[src/rtl/uart_pkg.sv]
// uart_pkg
//   Definitions shared by the UART frame receiver and the future transmitter.
//   - rx_state_t : frame FSM states (IDLE, START, DATA, STOP)
//   - DATA_BITS  : payload bits per frame (8N1)
package uart_pkg;

  localparam int DATA_BITS = 8;

  typedef enum logic [1:0] {
    IDLE,
    START,
    DATA,
    STOP
  } rx_state_t;

endpackage

[src/rtl/uart_baud_tick.sv]
// uart_baud_tick
//   Bit-timing counter. It counts enabled cycles from zero and raises tick
//   in the cycle where the count equals the terminal value. The count then
//   wraps to zero, so each tick starts a fresh interval. clr holds the count
//   at zero, which keeps it from free-running while the receiver is idle.
// Ports
//   clk   in   1      system clock
//   rst   in   1      asynchronous active-high reset
//   clr   in   1      force the count to zero; suppresses tick
//   en    in   1      advance the count
//   term  in   CNT_W  terminal count; tick fires when count == term
//   tick  out  1      combinational interval marker
module uart_baud_tick #(
  parameter int CNT_W = 4
) (
  input  logic             clk,
  input  logic             rst,
  input  logic             clr,
  input  logic             en,
  input  logic [CNT_W-1:0] term,
  output logic             tick
);

  logic [CNT_W-1:0] cnt;

  assign tick = en && !clr && (cnt == term);

  always_ff @(posedge clk or posedge rst) begin
    if (rst) begin
      cnt <= '0;
    end else if (clr || tick) begin
      cnt <= '0;
    end else if (en) begin
      cnt <= cnt + CNT_W'(1);
    end
  end

endmodule

[src/rtl/uart_rx_frame.sv]
// uart_rx_frame
//   8N1 UART receiver: LSB first, line idle high. rxd is synchronised, a
//   falling edge starts a frame, and each bit is sampled near its centre.
//   A good byte goes into a one-entry valid/ready holding register.
// Ports
//   clk        in   1  system clock
//   rst        in   1  asynchronous active-high reset
//   rxd        in   1  serial input, asynchronous to clk
//   rx_data    out  8  received byte, stable while rx_valid=1
//   rx_valid   out  1  holding register occupied
//   rx_ready   in   1  consumer takes the byte when rx_valid & rx_ready
//   frame_err  out  1  one-cycle pulse: stop bit was 0, byte discarded
//   overrun    out  1  one-cycle pulse: good byte dropped, register full
//   busy       out  1  FSM not in IDLE
module uart_rx_frame
  import uart_pkg::*;
#(
  parameter int BAUD_SET_COUNTER = 1085
) (
  input  logic                 clk,
  input  logic                 rst,
  input  logic                 rxd,
  output logic [DATA_BITS-1:0] rx_data,
  output logic                 rx_valid,
  input  logic                 rx_ready,
  output logic                 frame_err,
  output logic                 overrun,
  output logic                 busy
);

  localparam int HALF_BIT = BAUD_SET_COUNTER / 2;
  localparam int CNT_W    = $clog2(BAUD_SET_COUNTER);
  localparam int BIT_W    = $clog2(DATA_BITS);

  // The counter runs from 0 to the terminal value inclusive.
  // These terminals therefore give HALF_BIT and BAUD_SET_COUNTER cycles.
  localparam logic [CNT_W-1:0] HALF_TC  = CNT_W'(HALF_BIT - 1);
  localparam logic [CNT_W-1:0] BIT_TC   = CNT_W'(BAUD_SET_COUNTER - 1);
  localparam logic [BIT_W-1:0] LAST_BIT = BIT_W'(DATA_BITS - 1);

  logic                 rxd_p0, rxd_p1, rxd_p2;
  logic                 fall;
  rx_state_t            state, state_d;
  logic                 baud_clr, baud_en, tick;
  logic [CNT_W-1:0]     term;
  logic [BIT_W-1:0]     bit_cnt;
  logic [DATA_BITS-1:0] rx_shift;
  logic                 shift_en, load_good, stop_bad;

  // Stage p0/p1: two-flop synchroniser. Stage p2: previous level, for edge detect.
  always_ff @(posedge clk or posedge rst) begin
    if (rst) begin
      rxd_p0 <= 1'b1;
      rxd_p1 <= 1'b1;
      rxd_p2 <= 1'b1;
    end else begin
      rxd_p0 <= rxd;
      rxd_p1 <= rxd_p0;
      rxd_p2 <= rxd_p1;
    end
  end

  assign fall = rxd_p2 && !rxd_p1;

  uart_baud_tick #(
    .CNT_W (CNT_W)
  ) u_baud (
    .clk  (clk),
    .rst  (rst),
    .clr  (baud_clr),
    .en   (baud_en),
    .term (term),
    .tick (tick)
  );

  assign baud_en = (state != IDLE);
  assign busy    = (state != IDLE);

  // Frame FSM: state register.
  always_ff @(posedge clk or posedge rst) begin
    if (rst) state <= IDLE;
    else     state <= state_d;
  end

  always_comb begin
    state_d   = state;
    baud_clr  = 1'b0;
    term      = BIT_TC;
    shift_en  = 1'b0;
    load_good = 1'b0;
    stop_bad  = 1'b0;
    case (state)
      IDLE: begin
        // The counter stays cleared here. A line stuck low cannot restart
        // a frame; only a fresh falling edge can.
        baud_clr = 1'b1;
        if (fall) state_d = START;
      end
      START: begin
        term = HALF_TC;
        if (tick) state_d = rxd_p1 ? IDLE : DATA;
      end
      DATA: begin
        if (tick) begin
          shift_en = 1'b1;
          if (bit_cnt == LAST_BIT) state_d = STOP;
        end
      end
      STOP: begin
        if (tick) begin
          state_d   = IDLE;
          load_good = rxd_p1;
          stop_bad  = !rxd_p1;
        end
      end
      default: state_d = IDLE;
    endcase
  end

  always_ff @(posedge clk or posedge rst) begin
    if (rst)                bit_cnt <= '0;
    else if (state == IDLE) bit_cnt <= '0;
    else if (shift_en)      bit_cnt <= bit_cnt + BIT_W'(1);
  end

  // Bits arrive LSB first. Each new bit enters at the MSB and shifts right,
  // so the first bit ends at bit 0 after eight samples.
  always_ff @(posedge clk) begin
    if (shift_en) rx_shift <= {rxd_p1, rx_shift[DATA_BITS-1:1]};
  end

  // Holding register. It is written when empty, or when the current byte is
  // taken in this same cycle. Otherwise the old byte stays and the new one
  // is reported as an overrun.
  always_ff @(posedge clk or posedge rst) begin
    if (rst) begin
      rx_data   <= '0;
      rx_valid  <= 1'b0;
      frame_err <= 1'b0;
      overrun   <= 1'b0;
    end else begin
      frame_err <= stop_bad;
      overrun   <= 1'b0;
      if (load_good) begin
        if (!rx_valid || rx_ready) begin
          rx_data  <= rx_shift;
          rx_valid <= 1'b1;
        end else begin
          overrun <= 1'b1;
        end
      end else if (rx_valid && rx_ready) begin
        rx_valid <= 1'b0;
      end
    end
  end

endmodule

[config.mk]
export PLATFORM = ihp-sg13g2
export DESIGN_NAME = uart_rx_frame
export DESIGN_NICKNAME = d
export VERILOG_FILES = /design/src/rtl/uart_pkg.sv /design/src/rtl/uart_baud_tick.sv /design/src/rtl/uart_rx_frame.sv
export SDC_FILE = /design/constraint.sdc
export NUM_CORES = 1
export LEC_CHECK = 0
export BUFFER_PORTS_ARGS = -buffer_cell sg13g2_buf_2
export CAP_MARGIN = 20
export CORE_MARGIN = 25
export CORE_UTILIZATION = 35
export CTS_BUF_LIST = sg13g2_buf_2
export CTS_CLUSTER_SIZE = 8
export DETAILED_ROUTE_END_ITERATION = 16
export SETUP_SLACK_MARGIN = 0.2
export SYNTH_ARGS = -nofsm -noshare
export SYNTH_HDL_FRONTEND = slang
export SYNTH_SLANG_ARGS = --single-unit
[constraint.sdc]
create_clock -name clk -period 1.7 [get_ports clk]
set_input_delay 0.34 -clock clk [delete_from_list [all_inputs] [get_ports clk]]
set_output_delay 0.34 -clock clk [all_outputs]
set_load 0.02 [all_outputs]
==> impl_metrics.ini, run 1 <==
[outcome]
status = completed

[global_route]
grt_pass1_wl_um = 6830
gr-total-overflow = 0
grt_max_degree = 9
antenna_found_initial = 0
grt_pass1_vias = 1122
track_usage = 0.0319

[place]
dpl.hpwl_um = 3100
dpl_worst_slack_ns = 0.276
dp_cells = 168
io_buffers = 15
place_congestion = 0.526
placed_area_mm2 = 0.00320

[synthesis]
synthDistinctLibCells = 26
synth_cells = 140
ys_seq_area_frac = 0.615
syn-mean-instance-area_um2 = 21.6
syn-cell-area_mm2 = 0.00303
ys_ff_latch = 38
yosys_warnings = 1

[critical_path]
critPathMaxStageDelay_ns = 0.24
critical-path-slowest-cell = dfrbpq_1
path_cells = nor4_2, nand2b_1, a21oi_2, buf_1, nand3_1, buf_2, mux2_1
regToRegStartpoint = u_baud.cnt[1]
critPathBufInv = 2
worst-endpoint-required_ns = 1.83
critPathKind = register to register
crit_fanout = 8
start_kind = register
cp-startpoint = u_baud.cnt[1]
arrival_ns = 1.47
cp_top_family = simple AND/OR/NAND/NOR gates
end_kind = register

[clocking]
cts_tree = built
cts_hold_buf = 0
htree_levels = 3
cts.sinks = 38
cts_buffers = 9
clk_transition_reported_paths_ns = 0.06
clk_latency_ns = 0.25
clockBufferDepth = 2
cts_setup_buffers = 0
clockRootBuffer = buf_2

[timing]
worst_slack_ns = 0.358
maxSlewViolCount = 0
rsz0062_at_grt = false
drv_fanout = 0
finalClockSkew_ns = 0.0104
min_period_ns = 1.34
fin_tns_setup_ns = 0
hold_viol = 0
fmax_ghz = 0.745
max_slew_margin = 0.915
whs_ns = 0.189
fin_crit_sh = 0.790
setup_violations = 0
worstMarginPinSlew_ns = 0.212

[detailed_routing]
vias_per_cell = 5.78
dr.first_iter.drc_count = 29
avgRoutedWirePerCell_um = 23.8
final_antenna_net_count = 0
drcViolationCount = 0
wl_um = 4260
drt_first_pass_iters = 4
vias = 1034

[die]
fp.dieH_um = 143
die_w_um = 143
core_area_mm2 = 0.00836
n_tap_cell = 0
dieArea_mm2 = 0.0205
top_level_ports = 16
std_cell_rows = 24
start_util = 0.362

[power_and_ir_drop]
fin_total_pwr_mw = 1.80
powerDensity_mw_per_mm2 = 545
p_leak_nw = 329
ir_drop_v = 0.00387

[run]
maxCapViolCount = 0

[layout]
layout_common_cells = dfrbpq_1 (38), buf_2 (25), mux2_1 (18), nor2_1 (14), buf_1 (10)
layout.nets = 183
postLayoutCoreUtil = 0.395
design_area_mm2 = 0.00331
antenna_cells = 0
final_common_cell = dfrbpq_1
drive_gt1_frac = 0.156
final_cells = 179
num-fill-cells = 519
area_growth_pct = 9.17

[min_path]
hp-class = register to register
hold_start = rxd_p0
[layout make-up]
cell class | count | area (um^2) | share of cell area
tie cells | 8 | 58.1 | 0.0176
repair buffers | 26 | 218 | 0.0659
clock buffers | 9 | 81.6 | 0.0247
flip-flops and latches | 38 | 1860 | 0.563
clock inverters | 2 | 10.9 | 0.00329
multi-input cells | 89 | 1040 | 0.314
inverters | 7 | 38.1 | 0.0115
[synthesized netlist by cell type (all sizes together)]
master | count | area, um^2
a21o | 1 | 12.7
a21oi | 4 | 41.7
a22oi | 1 | 10.8
and2 | 3 | 27.2
and3 | 1 | 12.7
buf | 5 | 94.3
dfrbpq | 38 | 1860
inv | 7 | 38.1
mux2 | 19 | 347
nand2 | 8 | 58.1
nand2b | 4 | 36.3
nand3 | 5 | 45.4
nand3b | 1 | 12.7
nand4 | 6 | 65.3
nor2 | 14 | 102
nor2b | 6 | 54.4
nor3 | 3 | 27.2
nor4 | 1 | 10.9
o21ai | 2 | 18.1
tiehi | 1 | 7.26
xnor2 | 3 | 43.5
xor2 | 7 | 102
[what timing repair did]
item | 4_1_cts | 5_1_grt
endpoints found under the setup margin | 0 | 8
resized for setup | 0 | 2
endpoints found under the hold margin | 0 | 0
[logic make-up (layout without fill, tap and decap cells)]
kind of cell	after synthesis	in the layout	synth area share
other	1	8	0.00240
DFF	38	38	0.615
xor gates and xnor gates	10	10	0.0479
AOI/OAI and AO/OA	8	8	0.0275
and+or+nand+nor	52	52	0.149
muxes	19	19	0.114
buffers and inverters	12	44	0.0437
[path summary, 6_finish.rpt]
| path | end | slack, ns | depth (start not counted) |
|---|---|---|---|
| setup / recovery | rx_data[1] | 0.36 | 7 |
| hold / removal | rxd_p1 | 0.19 | 0 |
| setup reg to reg | rx_data[1] | 0.36 | 7 |
| hold reg to reg | rxd_p1 | 0.19 | 0 |
| max in group asynchronous | u_baud.cnt[5] | 0.97 | 3 |
| min in group asynchronous | state[1] | 0.44 | 2 |
[state kept, by name, indices dropped and copies added (netlist names)]
name and cells:
u_baud.cnt 11, frame_err 1, rxd_p1 1, rx_data 8
rxd_p0 1, bit_cnt 3, overrun 1, rx_shift 8
rxd_p2 1, state 2, rx_valid 1
[report_power, final]
group	internal (mW)	switching, mW
clock	0.108	0.191
sequential	1.31	0.0627
combinational	0.0723	0.0596
total	1.49	0.314
[metal layers]
metal	vias to the layer above	track usage	wire [um]	share of wire
Metal1	572	-	-	-
Metal2	453	0.0706	2170	0.51
Metal3	7	0.0580	2060	0.48
Metal4	2	0	26	0.0061
Metal5	-	0	2	0.00047
Power figures use the tool's default switching activity.
==> run 2: changes to the inputs <==
==> constraint.sdc (replaced) <==
create_clock -name clk -period 1.2 [get_ports clk]
set_input_delay 0.24 -clock clk [delete_from_list [all_inputs] [get_ports clk]]
set_output_delay 0.24 -clock clk [all_outputs]
set_load 0.02 [all_outputs]
==> impl_metrics.ini, run 2 (same netlist as run 1, synthesis figures left out) <==
[die]
n_tap_cell = 0
fp.dieH_um = 143
std_cell_rows = 24
core_area_mm2 = 0.00836
start_util = 0.362
die_w_um = 143
dieArea_mm2 = 0.0205
top_level_ports = 16

[place]
dpl_worst_slack_ns = -0.0000915
place_congestion = 0.515
dpl.hpwl_um = 3500
dp_cells = 178
io_buffers = 15

[run]
maxCapViolCount = 0

[timing]
fin_tns_setup_ns = 0
hold_viol = 0
rsz0062_at_grt = true
max_slew_margin = 0.908
min_period_ns = 1.13
setup_violations = 0
worst_slack_ns = 0.0661
fmax_ghz = 0.882
drv_fanout = 0
finalClockSkew_ns = 0.00983
fin_crit_sh = 0.945
worstMarginPinSlew_ns = 0.231
maxSlewViolCount = 0

[critical_path]
critPathKind = register to register
crit_fanout = 8
end_kind = register
arrival_ns = 1.27
worst-endpoint-required_ns = 1.34
start_kind = register

[global_route]
gr-total-overflow = 0
track_usage = 0.0347
grt_pass1_wl_um = 7310
grt_pass1_vias = 1162
antenna_found_initial = 0
grt_max_degree = 9

[detailed_routing]
drcViolationCount = 0
drt-metal2-wl_um = 2930
routed.top_layer = Metal4
avgRoutedWirePerCell_um = 23.4
vias_per_cell = 5.45
wl_um = 4920
final_antenna_net_count = 0
dr_wl_metal4_um = 89
metal3WireLength_um = 1900
vias = 1145
dr.first_iter.drc_count = 86
drt_first_pass_iters = 4

[clocking]
clockRootBuffer = buf_2
clk_transition_reported_paths_ns = 0.05
cts_tree = built
cts.sinks = 38
clockBufferDepth = 2
htree_levels = 3
cts_hold_buf = 0
clk_latency_ns = 0.25
cts_buffers = 9

[layout]
final_cells = 210
layout_common_cells = dfrbpq_1 (33), buf_1 (31), buf_2 (27), mux2_1 (18), nor2_2 (10)
largest_reg_flops = 11
biggestRegsByFlops = u_baud.cnt x11, rx_data x8, rx_shift x8
postLayoutCoreUtil = 0.450
area_growth_pct = 24.1
layout.nets = 214
largest_register = u_baud.cnt
antenna_cells = 0
drive_gt1_frac = 0.300
final_common_cell = dfrbpq_1

[power_and_ir_drop]
powerDensity_mw_per_mm2 = 721
ir_drop_v = 0.00443
p_leak_nw = 308

[min_path]
hp-class = primary input to register

[outcome]
status = completed
==> run 2: power by group <==
part           switching (mW)  internal, mW
logic                   0.161         0.200
registers              0.0640          1.86
clock network           0.276         0.153
==> run 2: area by class of cell <==
cell class	instances	area (um^2)
Fill cell	499	4600
Sequential cell	38	1870
Multi-Input combinational cell	89	1110
Timing Repair Buffer	57	568
Clock buffer	9	81.6
Tie cell	8	58.1
Inverter	7	56.2
Clock inverter	2	10.9
==> run 2: path summary, 6_finish.rpt <==
| check | start | end | slack (ns) | depth (start not counted) |
|---|---|---|---|---|
| max reg2reg | u_baud.cnt[9] | rx_shift[2] | 0.07 | 6 |
| min reg2reg | rxd_p0 | rxd_p1 | 0.19 | 0 |
| min | rxd | rxd_p0 | 0.09 | 2 |
| max in group asynchronous | rst | u_baud.cnt[3] | 0.58 | 3 |
| min in group asynchronous | rst | frame_err | 0.31 | 2 |
| max | u_baud.cnt[9] | rx_shift[2] | 0.07 | 6 |
==> run 2: per-layer routing <==
| layer | track usage | up-vias |
|---|---|---|
| Metal5 | 0 | - |
| Metal4 | 0 | 0 |
| Metal3 | 0.0504 | 16 |
| Metal2 | 0.0935 | 495 |
| Metal1 | - | 634 |
==> run 2: worst max-delay path: stages (launching register included) <==
cell and delay [ns]:
dfrbpq_2 0.20, nor2b_2 0.10, nand4_1 0.17, a21oi_2 0.14, and3_1 0.17, buf_8 0.10
mux2_1 0.15
==> run 2: per-stage QoR <==
step | power (mW) | cell area (um^2) | hold slack, ns
after floorplan | 2.14 | 3130 | 0.184
after global placement | 2.20 | 3340 | 0.186
after detailed placement | 2.22 | 3340 | 0.187
after CTS | 2.72 | 3620 | 0.0741
after global routing | 2.82 | 3760 | 0.0456
final | 2.71 | 3760 | 0.0932
==> run 2: what timing repair did <==
action	4_1_cts	5_1_grt
hold endpoints to repair	0	0
endpoints found under the setup margin	36	36
resized for setup	17	16
pin swaps	9	6
setup buffers	13	8
==> run 3: changes to the inputs <==
--- a/config.mk
+++ b/config.mk
@@ -12,6 +12,7 @@
 export CTS_BUF_LIST = sg13g2_buf_2
 export CTS_CLUSTER_SIZE = 8
 export DETAILED_ROUTE_END_ITERATION = 16
+export GPL_TIMING_DRIVEN = 0
 export SETUP_SLACK_MARGIN = 0.2
 export SYNTH_ARGS = -nofsm -noshare
 export SYNTH_HDL_FRONTEND = slang
==> constraint.sdc (replaced) <==
create_clock -name clk -period 1.29 [get_ports clk]
set_input_delay 0.258 -clock clk [delete_from_list [all_inputs] [get_ports clk]]
set_output_delay 0.258 -clock clk [all_outputs]
set_load 0.02 [all_outputs]
==> impl_metrics.ini, run 3 (same netlist as run 1, synthesis figures left out) <==
[die]
top_level_ports = 16
n_tap_cell = 0
die_w_um = 143
fp.dieH_um = 143
start_util = 0.362
std_cell_rows = 24
core_area_mm2 = 0.00836
dieArea_mm2 = 0.0205

[min_path]
holdPathStages = 2
hp-class = primary input to register

[layout]
antenna_cells = 0
final_common_cell = dfrbpq_1
biggestRegsByFlops = u_baud.cnt x11, rx_data x8, rx_shift x8
layout_common_cells = dfrbpq_1 (36), buf_2 (25), mux2_1 (18), buf_1 (15), nor2_2 (10)
largest_reg_flops = 11
design_area_mm2 = 0.00383
area_growth_pct = 26.4
postLayoutCoreUtil = 0.458
drive_gt1_frac = 0.318
largest_register = u_baud.cnt
num-fill-cells = 491
layout.nets = 202

[timing]
fmax_ghz = 0.754
fin_crit_sh = 1.03
max_slew_margin = 0.905
fin_tns_setup_ns = -0.395
setup_violations = 16
rsz0062_at_grt = true
finalClockSkew_ns = 0.00903
hold_viol = 0
drv_fanout = 0
maxSlewViolCount = 0
min_period_ns = 1.33
worst_slack_ns = -0.0363
worstMarginPinSlew_ns = 0.239

[critical_path]
crit_fanout = 3
arrival_ns = 1.45
worst-endpoint-required_ns = 1.42
end_kind = register
start_kind = register
worstRegToRegCells = 9
critPathKind = register to register

[power_and_ir_drop]
powerDensity_mw_per_mm2 = 629
fin_total_pwr_mw = 2.41
ir_drop_v = 0.00370
p_leak_nw = 308

[outcome]
violations = negative setup slack
status = finished with violations

[global_route]
grt_max_degree = 9
grt_pass1_vias = 1170
gr-total-overflow = 0
grt_pass1_wl_um = 7260
antenna_found_initial = 0
track_usage = 0.0331

[detailed_routing]
metal3WireLength_um = 1990
drt_first_pass_iters = 4
drcViolationCount = 0
vias = 1126
dr.first_iter.drc_count = 25
dr_wl_metal4_um = 40
routed.top_layer = Metal4
vias_per_cell = 5.69
final_antenna_net_count = 0
wl_um = 4640
drt-metal2-wl_um = 2610
avgRoutedWirePerCell_um = 23.4

[clocking]
clk_transition_reported_paths_ns = 0.06
clockBufferDepth = 2
clk_latency_ns = 0.25
cts.sinks = 38
htree_levels = 3
cts_tree = built
clockRootBuffer = buf_2
cts_buffers = 9

[place]
dpl.hpwl_um = 3140
place_congestion = 0.507
io_buffers = 15
placed_area_mm2 = 0.00329

[run]
maxCapViolCount = 0
[run 3: changes by cell type in the layout (fill, tap and decap cells not counted), sizes merged]
cell / previous run / this run
buf: 66 / 54
[run 3: power by group]
| part | switching (mW) | internal [mW] |
|---|---|---|
| registers | 0.0787 | 1.72 |
| clock network | 0.245 | 0.142 |
| logic | 0.0962 | 0.123 |
| total | 0.420 | 1.99 |
[run 3: repair_timing]
action | 4_1_cts | 5_1_grt
resized for setup | 41 | 10
setup buffers | 15 | 0
endpoints found under the setup margin | 36 | 36
pin swaps | 15 | 6
hold buffers | 0 | 0
[run 3: routing by layer]
metal	GRT usage	vias up
Metal1	-	608
Metal2	0.0847	504
Metal3	0.0517	14
Metal4	0	0
Metal5	0	-
[run 3: worst paths after layout]
path                            startpoint  slack [ns]           to
worst max-delay path              state[0]       -0.04  rx_shift[7]
worst min-delay path                   rxd        0.11       rxd_p0
worst max register to register    state[0]       -0.04  rx_shift[7]
max in group asynchronous              rst        0.35   rx_data[3]
min in group asynchronous              rst        0.37     rx_valid
worst min register to register      rxd_p0        0.20       rxd_p1
[run 3: metrics by stage]
step / setup WS, ns / hold WS [ns] / instances
5_1_grt: -0.106 / 0.0743 / 198
2_1_floorplan: 0.116 / 0.184 / 147
3_5_place_dp: -0.297 / 0.184 / 172
3_3_place_gp: -0.0214 / 0.185 / 162
4_1_cts: -0.00621 / 0.0994 / 198
6_report: -0.0363 / 0.113 / 198
[run 3: area by class of cell]
class	instances	area, um^2	share of cell area
multi-input combinational	89	1110	0.290
buffer	5	94.3	0.0247
inverter	7	49.0	0.0128
sequential	38	1870	0.487
clock inverter	2	10.9	0.00284
timing repair buffer	40	559	0.146
tie	8	58.1	0.0152
clock buffer	9	81.6	0.0213
[run 3: critical path, stage by stage (launching register included)]
cell	delay [ns]
dfrbpq_2	0.20
buf_8	0.07
buf_16	0.06
nor2b_2	0.09
nand4_1	0.16
a21oi_2	0.16
and3_1	0.16
buf_8	0.08
buf_2	0.07
mux2_1	0.15
